## src/rtl/rf_wb_arbiter.sv

```systemverilog
// rf_wb_arbiter: shares the register-file write port among NREQ requesters and tracks pending writes; `RF_WB_RR_EN selects round-robin, otherwise fixed priority.
// Latency: handshake at edge N -> write presented in cycle N+1; ready never depends on the output stage (no self back-pressure).
module rf_wb_arbiter #(
   parameter int NREQ = 3
) (
   input  logic              clk,
   input  logic              rst,
   input  logic [NREQ-1:0]   req_valid,
   output logic [NREQ-1:0]   req_ready,
   input  logic [NREQ*5-1:0] req_reg,
   input  logic [NREQ*32-1:0] req_data,
   input  logic              reserve,
   input  logic [4:0]        reserve_reg,
   output logic [31:0]       busy,
   output logic              conflict,
   output logic              write,
   output logic [4:0]        write_reg,
   output logic [31:0]       write_data
);

   localparam int PW = $clog2(NREQ);

   typedef struct packed {
      logic [4:0]  wreg;
      logic [31:0] wdat;
   } wb_t;

   logic [PW-1:0]   gidx;
   logic [NREQ-1:0] grant;
   logic            hs;
   wb_t             win;

   logic            write_q, write_d;
   wb_t             out_q, out_d;
   logic [31:0]     busy_q, busy_d;
   logic            conflict_q, conflict_d;
   logic [31:0]     set_vec, clr_vec;

   function automatic logic [PW-1:0] lowest(input logic [NREQ-1:0] v);
      logic [PW-1:0] r;
      r = '0;
      for (int i = NREQ - 1; i >= 0; i--) begin
         if (v[i]) r = PW'(i);
      end
      return r;
   endfunction

`ifdef RF_WB_RR_EN
   logic [PW-1:0]   ptr_q, ptr_d;
   logic [NREQ-1:0] above_ptr, masked;

   // Requesters above the last winner go first; wrap to the lowest valid otherwise.
   always_comb begin
      above_ptr = '0;
      for (int i = 0; i < NREQ; i++) begin
         above_ptr[i] = (PW'(i) > ptr_q);
      end
      masked = req_valid & above_ptr;
      gidx   = (|masked) ? lowest(masked) : lowest(req_valid);
   end

   assign ptr_d = hs ? gidx : ptr_q;

   always_ff @(posedge clk) begin
      if (rst) ptr_q <= PW'(NREQ - 1);
      else     ptr_q <= ptr_d;
   end
`else
   always_comb gidx = lowest(req_valid);
`endif

   always_comb begin
      grant = '0;
      if (!rst && (|req_valid)) grant[gidx] = 1'b1;
   end

   assign req_ready = grant;
   assign hs        = |grant;

   always_comb begin
      win.wreg = req_reg[5*int'(gidx) +: 5];
      win.wdat = req_data[32*int'(gidx) +: 32];
   end

   // A write to r0 is consumed but never reaches the register file.
   always_comb begin
      write_d = 1'b0;
      out_d   = out_q;
      if (hs) begin
         write_d = (win.wreg != 5'd0);
         out_d   = win;
      end
   end

   always_comb begin
      set_vec = '0;
      clr_vec = '0;
      if (reserve && (reserve_reg != 5'd0)) set_vec[reserve_reg] = 1'b1;
      if (write_q) clr_vec[out_q.wreg] = 1'b1;
      busy_d     = (busy_q & ~clr_vec) | set_vec;
      busy_d[0]  = 1'b0;
      conflict_d = conflict_q | (|(set_vec & busy_q & ~clr_vec));
   end

   always_ff @(posedge clk) begin
      if (rst) begin
         write_q    <= 1'b0;
         out_q      <= '0;
         busy_q     <= '0;
         conflict_q <= 1'b0;
      end else begin
         write_q    <= write_d;
         out_q      <= out_d;
         busy_q     <= busy_d;
         conflict_q <= conflict_d;
      end
   end

   assign write      = write_q;
   assign write_reg  = out_q.wreg;
   assign write_data = out_q.wdat;
   assign busy       = busy_q;
   assign conflict   = conflict_q;

   a_one_grant: assert property (@(posedge clk) disable iff (rst) $onehot0(req_ready));
   a_grant_valid: assert property (@(posedge clk) disable iff (rst) (req_ready & ~req_valid) == '0);
   a_no_starve_idle: assert property (@(posedge clk) disable iff (rst) (|req_valid) == (|req_ready));
   a_r0_free: assert property (@(posedge clk) disable iff (rst) !busy[0]);

endmodule

```

## config.mk

```make
export PLATFORM = asap7
export DESIGN_NAME = rf_wb_arbiter
export DESIGN_NICKNAME = d
export VERILOG_FILES = /design/src/rtl/rf_wb_arbiter.sv
export SDC_FILE = /design/constraint.sdc
export NUM_CORES = 1
export LEC_CHECK = 0
export BUFFER_PORTS_ARGS = -buffer_cell BUFx2_ASAP7_75t_R
export CAP_MARGIN = 10
export CORE_ASPECT_RATIO = 1.4
export CORE_MARGIN = 1
export CORE_UTILIZATION = 30
export CORNER = TC
export CTS_CLUSTER_DIAMETER = 25
export CTS_CLUSTER_SIZE = 16
export DETAILED_ROUTE_END_ITERATION = 7
export GPL_TIMING_DRIVEN = 0
export SLEW_MARGIN = 0
export SYNTH_ARGS = -nofsm -noshare
export SYNTH_HDL_FRONTEND = slang
export SYNTH_SLANG_ARGS = --single-unit
```

## constraint.sdc

```tcl
# times in ps, capacitances in fF
create_clock -name clk -period 255 [get_ports clk]
set_clock_uncertainty 10 [all_clocks]
set_input_delay 25.5 -clock clk [delete_from_list [all_inputs] [get_ports clk]]
set_output_delay 25.5 -clock clk [all_outputs]
set_load 5 [all_outputs]
```

Yosys cells after proc, flatten, opt, wreduce, memory -nomap -nowiden
Index checks and enable logic that the tools add are counted.
{"block": "totals", "ff_bits": 71, "output_inout_bits": 74, "elab_cells": 46}
{"block": "classes", "multipliers": 1, "order_cmp": 6, "shift": 2, "mux": 12, "n_bitwise": 7, "reduce_logical": 12}
{"op": "bitwise AND 32 bit", "count": 3}
{"op": "indexed part select 96 x 8 -> 32 bit", "count": 1}
{"op": "2-to-1 mux 32 bit", "count": 2}
{"op": "NOT 32 bit", "count": 1}
{"op": "OR 32 bit", "count": 1}
{"op": "OR reduction 32 bit", "count": 1}
{"op": "indexed part select 15 x 6 -> 5 bit", "count": 1}
{"op": "< comparator 5 x 6 -> 1 bit (second input constant)", "count": 2}
{"op": "demux 1 bit (select 5 bit)", "count": 2}
{"op": "greater-or-equal comparator 5 x 1 -> 1 bit (second input constant)", "count": 2}
{"op": "nonzero test 5 bit", "count": 2}
{"op": "2-to-1 mux 2 bit", "count": 3}
{"op": "OR reduction 3 bit", "count": 2}
{"op": "logical AND 1 bit", "count": 5}
{"op": "multiplier 3 x 2 -> 5 bit (first input constant)", "count": 1}
{"op": "< comparator 2 x 3 -> 1 bit (second input constant)", "count": 1}
{"op": "2-to-1 mux 1 bit", "count": 3}
{"op": "2-to-1 mux 3 bit", "count": 1}
{"op": "demux 1 bit (select 2 bit)", "count": 1}
{"op": "greater-or-equal comparator 2 x 1 -> 1 bit (second input constant)", "count": 1}
{"op": "OR reduction 2 bit", "count": 1}
{"op": "zero test 1 bit", "count": 1}
{"op": "NOT 1 bit", "count": 1}
{"op": "OR 1 bit", "count": 1}

Depth between registers and ports, before layout
Gate-level depths: netlist of run 1.
{"block": "logic_depth", "ltp_word": 11, "depth_mapped": 8, "ltp_nobuf": 6}

Worst setup path before layout of run 1
Ideal clock, no wire load.
{"block": "synth_timing", "path_type": "reg-to-reg", "from": "register out_q, in the netlist write_reg[3]", "to": "register conflict_q (netlist: conflict)", "setup_time_ps": 6.2, "arrival_time_ps": 276.0, "setup_slack_ps": -37.2, "stages_incl_launch_ff": 8, "path_buffers": 1, "path_cell_list": "DFFHQNx1 BUFx3 OR4x1 OR3x1 AND4x1 OR4x1 OR4x1 OA31x2"}
{"block": "synth_between", "elab_chain_len": 9}
{"element": "start, declared", "line_no": "34", "source": "wb_t out_q, out_d;"}
{"element": "start signal, assigned", "line_no": "113", "source": "out_q <= out_d;"}
{"element": "< comparator 5 x 6 -> 1 bit (not written as such) / greater-or-equal comparator 5 x 1 -> 1 bit (equally long branches)", "line_no": "99", "source": "if (write_q) clr_vec[out_q.wreg] = 1'b1;"}
{"element": "logical AND 1 bit (not written as such)", "line_no": "99"}
{"element": "2-to-1 mux 1 bit (not written as such)", "line_no": "99"}
{"element": "demux 1 bit (select 5 bit) *", "line_no": "99"}
{"element": "2-to-1 mux 32 bit *", "line_no": "99"}
{"element": "NOT 32 bit *", "line_no": "102", "source": "conflict_d = conflict_q | (|(set_vec & busy_q & ~clr_vec));"}
{"element": "bitwise AND 32 bit *", "line_no": "102"}
{"element": "OR reduction 32 bit *", "line_no": "102"}
{"element": "OR 1 bit *", "line_no": "102"}
{"element": "end signal, assigned", "line_no": "115", "source": "conflict_q <= conflict_d;"}
{"element": "end, declared", "line_no": "36", "source": "logic conflict_q, conflict_d;"}
Mark *: on every way between the ends. The rest lies on a longest branch, timed or not.
A chain may end at the register's enable or synchronous reset.

Worst setup path in the final report of run 1
Same ends and word-level chain as after synthesis.

==> flow_metrics.tcl, run 1 <==
set metrics [dict create \
    outcome "finished with violations" \
    failing_checks "negative setup slack" \
    synth_warnings 1 \
    fmax_mhz 3310 \
    clock_latency_ps 65 \
    largest_register_ffs 32 \
    start_util_pct 30.6 \
    timing.critical_path.slowest_cell_delay_ps 66 \
    cp_slowest_cell "DFFHQNx1_ASAP7_75t_R" \
    placed_cells 917 \
    grt_util_all_layers_pct 8.31 \
    postSynth.asyncResetShare_pct 0 \
    worstSetupPathType "flip-flop to flip-flop" \
    timing.critical_path.from "write_reg[3]" \
    tritoncts "built" \
    grt_setup_unrepaired "true" \
    max_cap_violations 0 \
    via_per_inst 6.21 \
    slew_headroom_pct 75.8 \
    synthCells 597 \
    min_period_ps 302 \
    die_h_um 19.5 \
    critical_path.most_common_cell "OR4x1_ASAP7_75t_R" \
    worst_pin_slew_ps 77.3 \
    power_density_mw_per_mm2 9970 \
    routed-via-count 5912 \
    layout.cells.most_common "BUFx2_ASAP7_75t_R" \
    globalplace.congestion 0.561 \
    rows 64 \
    final.setup.worst_slack_ps -47.4 \
    synthesis.area_per_instance_um2 0.110 \
    die_width_um 14.5 \
    cts-buffers-inserted 9 \
    cp_cell_sequence "BUFx6f > OR4x1 > OR3x1 > AND4x1 > OR4x1 > OR4x1 > OA31x2" \
    dpl.hpwl_um 1590 \
    dieArea_um2 283 \
    first_pass_iters 4 \
    largest_family_of_logic_cells_by_synthesized_area "compound AO/OA/AOI/OAI gates" \
    timing.critical_path.to_type "flip-flop" \
    first_pass_grt_wire_length_um 2970 \
    synth_sequential_area_ratio_pct 31.1 \
    grt_pass1_vias 5798 \
    worstPathRequired_ps 305 \
    count_of_final_max_slew_check_failures 0 \
    compound_gate_fraction_of_synth_area_pct 30.4 \
    placement.io_buffers 192 \
    startpoint_kind_of_the_worst_setup_timing_path "flip-flop" \
    synth_simple_gate_area_share_pct 28.0 \
    hold_start "rst" \
    ff_latch_area_um2 20.4 \
    stdcell_area_um2 87.2 \
    final_period_utilization_pct 119 \
    clock_tree.root_cell "BUFx4_ASAP7_75t_R" \
    design.final.nets 941 \
    mappedNetlistNets 719 \
    drc 0 \
    worstPathArrival_ps 353 \
    timing.critical_path.max_delay_family "simple AND/OR/NAND/NOR gates" \
    core_um2 215 \
    ios 196 \
    mostFrequentLayoutCells "BUFx2_ASAP7_75t_R (237), AO21x1_ASAP7_75t_R (122), INVx1_ASAP7_75t_R (74), DFFHQNx1_ASAP7_75t_R (70), AND2x2_ASAP7_75t_R (65)" \
    cts.sinks 70 \
    area_of_the_multi_input_gates_um2 38.3 \
    hp-class "input pin to flip-flop" \
    cts_max_path_buffers 2 \
    detail-route-antenna-nets 0 \
    number_of_levels_the_h_tree_was_split_into 3 \
    drt-total-wl_um 1940 \
    diodes 0 \
    yosys.cell_types.count 28 \
    synth_seq_cells 70 \
    grt-ovfl-total 0 \
    nFillCells 1181 \
    crit-reg2reg-launch "write_reg[3]" \
    placement.cell_area_um2 83.4 \
    grt_start_max_net_pins 14 \
    worstPathBufferInverterCount 1 \
    drt_iter0_drc 98 \
    final_hold_viol_count 0 \
    drive_gt1_share_pct 48.3 \
    synth-xor-area-share_pct 0 \
    critical_path_peak_fanout 3 \
    area_growth_syn_to_layout_pct 32.9 \
    path_clk_slew_ps 25 \
    vdd_drop_max_mv 2.59 \
    synth.cell_area_um2 65.6 \
    static-leakage-power_nw 80.6 \
    ys_dominant_reg_cell "DFFHQNx1_ASAP7_75t_R" \
    detail_route.wl_per_cell_um 2.04 \
    final-setup-viol-count 1 \
    synth-adder-area-share_pct 0 \
    layout.cells.non_filler 952 \
]
==> Yosys cell counts (3+ instances only) <==
cell type             instances  area, µm²
OR5x1_ASAP7_75t_R            10       1.17
AND2x2_ASAP7_75t_R           65       5.69
INVx1_ASAP7_75t_R            75       3.28
OAI22x1_ASAP7_75t_R           4      0.583
AO32x1_ASAP7_75t_R            7      0.816
OR2x2_ASAP7_75t_R             4      0.350
INVx2_ASAP7_75t_R             4      0.233
AND4x2_ASAP7_75t_R            5      0.583
AOI21x1_ASAP7_75t_R          22       2.57
OA21x2_ASAP7_75t_R           44       4.49
AND4x1_ASAP7_75t_R           14       1.43
DFFHQNx1_ASAP7_75t_R         70       20.4
OR4x1_ASAP7_75t_R            10       1.02
NAND2x1_ASAP7_75t_R          26       2.27
BUFx3_ASAP7_75t_R             3      0.262
AO21x1_ASAP7_75t_R          122       10.7
AND3x1_ASAP7_75t_R           50       4.37
NOR2x1_ASAP7_75t_R           12       1.05
BUFx2_ASAP7_75t_R            38       2.77
==> cells by family (layout without fill, tap and decap cells) <==
family	after synthesis	after routing
AOI/OAI and AO/OA	204	204
other	1	1
DFF	70	70
and+or+nand+nor	200	200
buffers and inverters	122	349
==> timing repair <==
item | 4_1_cts | 5_1_grt
endpoints found under the hold margin | 15 | 0
pin swaps | 10 | 2
endpoints found under the setup margin | 1 | 2
setup buffers | 11 | 0
hold buffers | 9 | 0
resized for setup | 7 | 0
==> power by group <==
part           switching [mW]  internal [mW]
Clock                   0.131          0.107
Sequential            0.00766          0.350
Combinational           0.147          0.128
Total                   0.285          0.585
==> layout make-up <==
cell class                      count  area share (%)
Tap cell                          128            4.28
Clock inverter                      5           0.769
Clock buffer                       11            1.52
Sequential cell                    70            23.4
Multi-Input combinational cell    404            44.0
Buffer                             42            3.94
Inverter                           79            4.04
Timing Repair Buffer              212            18.0
Tie cell                            1          0.0501
==> through the flow <==
step / util [%] / setup TNS [ps] / worst slack [ps] / hold WS [ps] / power [mW]
4_1_cts: 40.7 / -49.0 / -49.0 / 0.347 / 0.875
2_1_floorplan: - / -36.9 / -36.9 / 40.8 / 0.558
3_5_place_dp: 38.8 / -1310 / -59.3 / 52.2 / 0.637
6_report: 40.6 / -47.4 / -47.4 / 1.28 / 0.870
5_1_grt: 40.6 / -54.9 / -54.9 / 0.501 / 0.898
3_3_place_gp: 38.8 / -1245 / -59.8 / 52.4 / 0.637
==> path summary, 6_finish.rpt <==
path,depth (start not counted),end,slack [ps]
worst min register to register,2,busy[1],57
worst min-delay path,3,busy[1],1
worst max register to register,7,conflict,-47
worst max-delay path,7,conflict,-47
==> metal layers <==
| metal | GRT usage [%] | routed length [µm] |
|---|---|---|
| M3 | 16.4 | 911 |
| M7 | 0 | 0 |
| M4 | 5.31 | 279 |
| M5 | 3.16 | 85 |
| M2 | 15.9 | 666 |
| M6 | 0 | 0 |
==> worst min-delay path, cell delays in order <==
cell and delay, ps:
BUFx2_ASAP7_75t_R 21, BUFx2_ASAP7_75t_R 32, AOI21x1_ASAP7_75t_R 12
Note: power is estimated with default switching activity, not from simulation.
==> run 2, diff against run 1 <==
--- a/config.mk
+++ b/config.mk
@@ -5,6 +5,7 @@
 export SDC_FILE = /design/constraint.sdc
 export NUM_CORES = 1
 export LEC_CHECK = 0
+export ABC_CLOCK_PERIOD_IN_PS = 255
 export BUFFER_PORTS_ARGS = -buffer_cell BUFx2_ASAP7_75t_R
 export CAP_MARGIN = 10
 export CORE_ASPECT_RATIO = 1.4
@@ -19,3 +20,4 @@
 export SYNTH_ARGS = -nofsm -noshare
 export SYNTH_HDL_FRONTEND = slang
 export SYNTH_SLANG_ARGS = --single-unit
+export TNS_END_PERCENT = 30
==> run 2 against run 1 <==
Net effect: the flow still finishes with violations (negative setup slack); non-clock buffer count is 1 higher; fmax is 0.51% lower; worst hold slack worse by 0.086 ps; count of clock-buffer cells in the layout stayed put; critical path depth stayed put; routed wire length is 0.31% higher; combinational power hardly changed; sequential power hardly changed; die area stayed put; clock power hardly changed; largest cell class unchanged; largest power group unchanged; highest routed layer unchanged.
==> flow_metrics.tcl, run 2 (synthesis results as in run 1) <==
set metrics [dict create \
    vdd_drop_max_mv 2.59 \
    gr-usage-m2_pct 15.9 \
    cts_max_path_buffers 2 \
    path_clk_slew_ps 25 \
    start_util_pct 30.6 \
    worstSetupPathType "flip-flop to flip-flop" \
    globalplace.congestion 0.561 \
    count_of_final_max_slew_check_failures 0 \
    power.switching_mw 0.286 \
    crit-reg2reg-launch "write_reg[0]" \
    p_comb_share_pct 31.6 \
    clockPowerShare_pct 27.4 \
    grt_pass1_vias 5798 \
    grt_start_max_net_pins 14 \
    finalCoreUtilization_pct 40.7 \
    die_width_um 14.5 \
    first_pass_grt_wire_length_um 2970 \
    detail-route-antenna-nets 0 \
    placed_cells 917 \
    cts.sinks 70 \
    outcome "finished with violations" \
    detail_route.wl_per_cell_um 2.04 \
    power.share.sequential_pct 41.0 \
    largest_register_ffs 32 \
    nFillCells 1180 \
    r2r_setup_slack_ps -49 \
    globalRoute.busiestLayer "M3" \
    max_cap_violations 0 \
    m3_track_usage_gr_pct 16.4 \
    intPower_mw 0.585 \
    design.final.nets 942 \
    switching_share_pct 32.8 \
    failing_checks "negative setup slack" \
    static-leakage-power_nw 80.8 \
    worstPathRequired_ps 305 \
    final-setup-viol-count 1 \
    number_of_levels_the_h_tree_was_split_into 3 \
    layout.cells.non_filler 953 \
    placement.io_buffers 192 \
    grt_setup_unrepaired "true" \
    first_pass_iters 4 \
    fin_setup_tns_ps -48.9 \
    worstHoldEndpoint "busy[1]" \
    final.setup.worst_slack_ps -48.9 \
    startpoint_kind_of_the_worst_setup_timing_path "flip-flop" \
    area_growth_syn_to_layout_pct 33.1 \
    drive_gt1_share_pct 48.4 \
    drc 0 \
    tritoncts "built" \
    die_h_um 19.5 \
    worstPathArrival_ps 354 \
    grt.m4_usage_pct 5.31 \
    final_hold_viol_count 0 \
    via_per_inst 6.22 \
    hold_depth 3 \
    timing.critical_path.to_type "flip-flop" \
    rows 64 \
    drt_iter0_drc 103 \
    ios 196 \
    hp-class "input pin to flip-flop" \
    routed-via-count 5932 \
    cts-buffers-inserted 9 \
    worst_pin_slew_ps 75.3 \
    hold_start "rst" \
    reg2reg_depth 7 \
    critical_path_peak_fanout 6 \
    layout.cells.most_common "BUFx2_ASAP7_75t_R" \
    diodes 0 \
    grt-ovfl-total 0 \
    timing.rr.end "conflict" \
    grt_util_all_layers_pct 8.31 \
    clock_latency_ps 65 \
    power_density_mw_per_mm2 9980 \
    finalPower_mw 0.871 \
    slew_headroom_pct 76.5 \
    dpl.hpwl_um 1590 \
    drt-total-wl_um 1950 \
    min_period_ps 304 \
    final_period_utilization_pct 119 \
    dieArea_um2 283 \
    mostFrequentLayoutCells "BUFx2_ASAP7_75t_R (236), AO21x1_ASAP7_75t_R (122), INVx1_ASAP7_75t_R (74), DFFHQNx1_ASAP7_75t_R (70), AND2x2_ASAP7_75t_R (65)" \
    core_um2 215 \
    fmax_mhz 3290 \
    clock_tree.root_cell "BUFx4_ASAP7_75t_R" \
]
==> run 2: worst max path at each step <==
stage / depth (start not counted) / from / end
after detailed placement: 7 / write_reg[3] / conflict
after floorplan: 7 / write_reg[3] / conflict
final: 7 / write_reg[0] / conflict
after global routing: 7 / write_reg[3] / conflict
after global placement: 7 / write_reg[3] / conflict
after CTS: 7 / write_reg[3] / conflict
==> run 2: power by group through the flow <==
stage | clock (mW) | sequential, mW | combinational (mW)
4_1_cts | 0.242 | 0.357 | 0.276
6_report | 0.239 | 0.357 | 0.275
3_5_place_dp | 0 | 0.370 | 0.267
2_1_floorplan | 0 | 0.370 | 0.188
3_3_place_gp | 0 | 0.370 | 0.267
5_1_grt | 0.253 | 0.358 | 0.287
==> run 2: metal layers <==
layer  part of all wire [%]  routed length (µm)
M3                       47                 917
M4                       14                 277
M2                       34                 667
M6                        0                   0
M5                      4.4                  86
M7                        0                   0
==> run 2: layout make-up <==
cell class	count	area (µm²)	area share, %
buffer	43	3.54	4.06
tie	1	0.0437	0.0501
sequential	70	20.4	23.4
inverter	79	3.53	4.04
clock buffer	11	1.33	1.52
timing repair buffer	212	15.7	18.0
clock inverter	5	0.671	0.768
multi-input combinational	404	38.3	43.9
tap	128	3.73	4.27
==> run 2: per-stage QoR <==
stage	setup slack [ps]	instance area, µm²	hold slack (ps)
after floorplan	-36.9	65.6	40.8
after global placement	-59.8	83.4	52.4
after detailed placement	-59.3	83.4	52.2
after CTS	-49.0	87.3	0.347
after global routing	-54.9	87.3	0.501
final	-48.9	87.3	1.19
==> run 2: timing repair <==
action                     4_1_cts  5_1_grt
pin swaps                       10        2
hold buffers                     9        0
setup buffers                   11        0
gates cloned                     0        0
hold endpoints to repair        15        0
resized for setup                7        2
setup endpoints to repair        1        2
==> run 2: worst max-delay path, cell delays in order (launching register included) <==
cell                  delay, ps
DFFHQNx1_ASAP7_75t_R         55
BUFx6f_ASAP7_75t_R           24
OR2x6_ASAP7_75t_R            29
OR5x1_ASAP7_75t_R            53
AND3x1_ASAP7_75t_R           21
OR4x1_ASAP7_75t_R            36
OR4x1_ASAP7_75t_R            43
OA31x2_ASAP7_75t_R           27
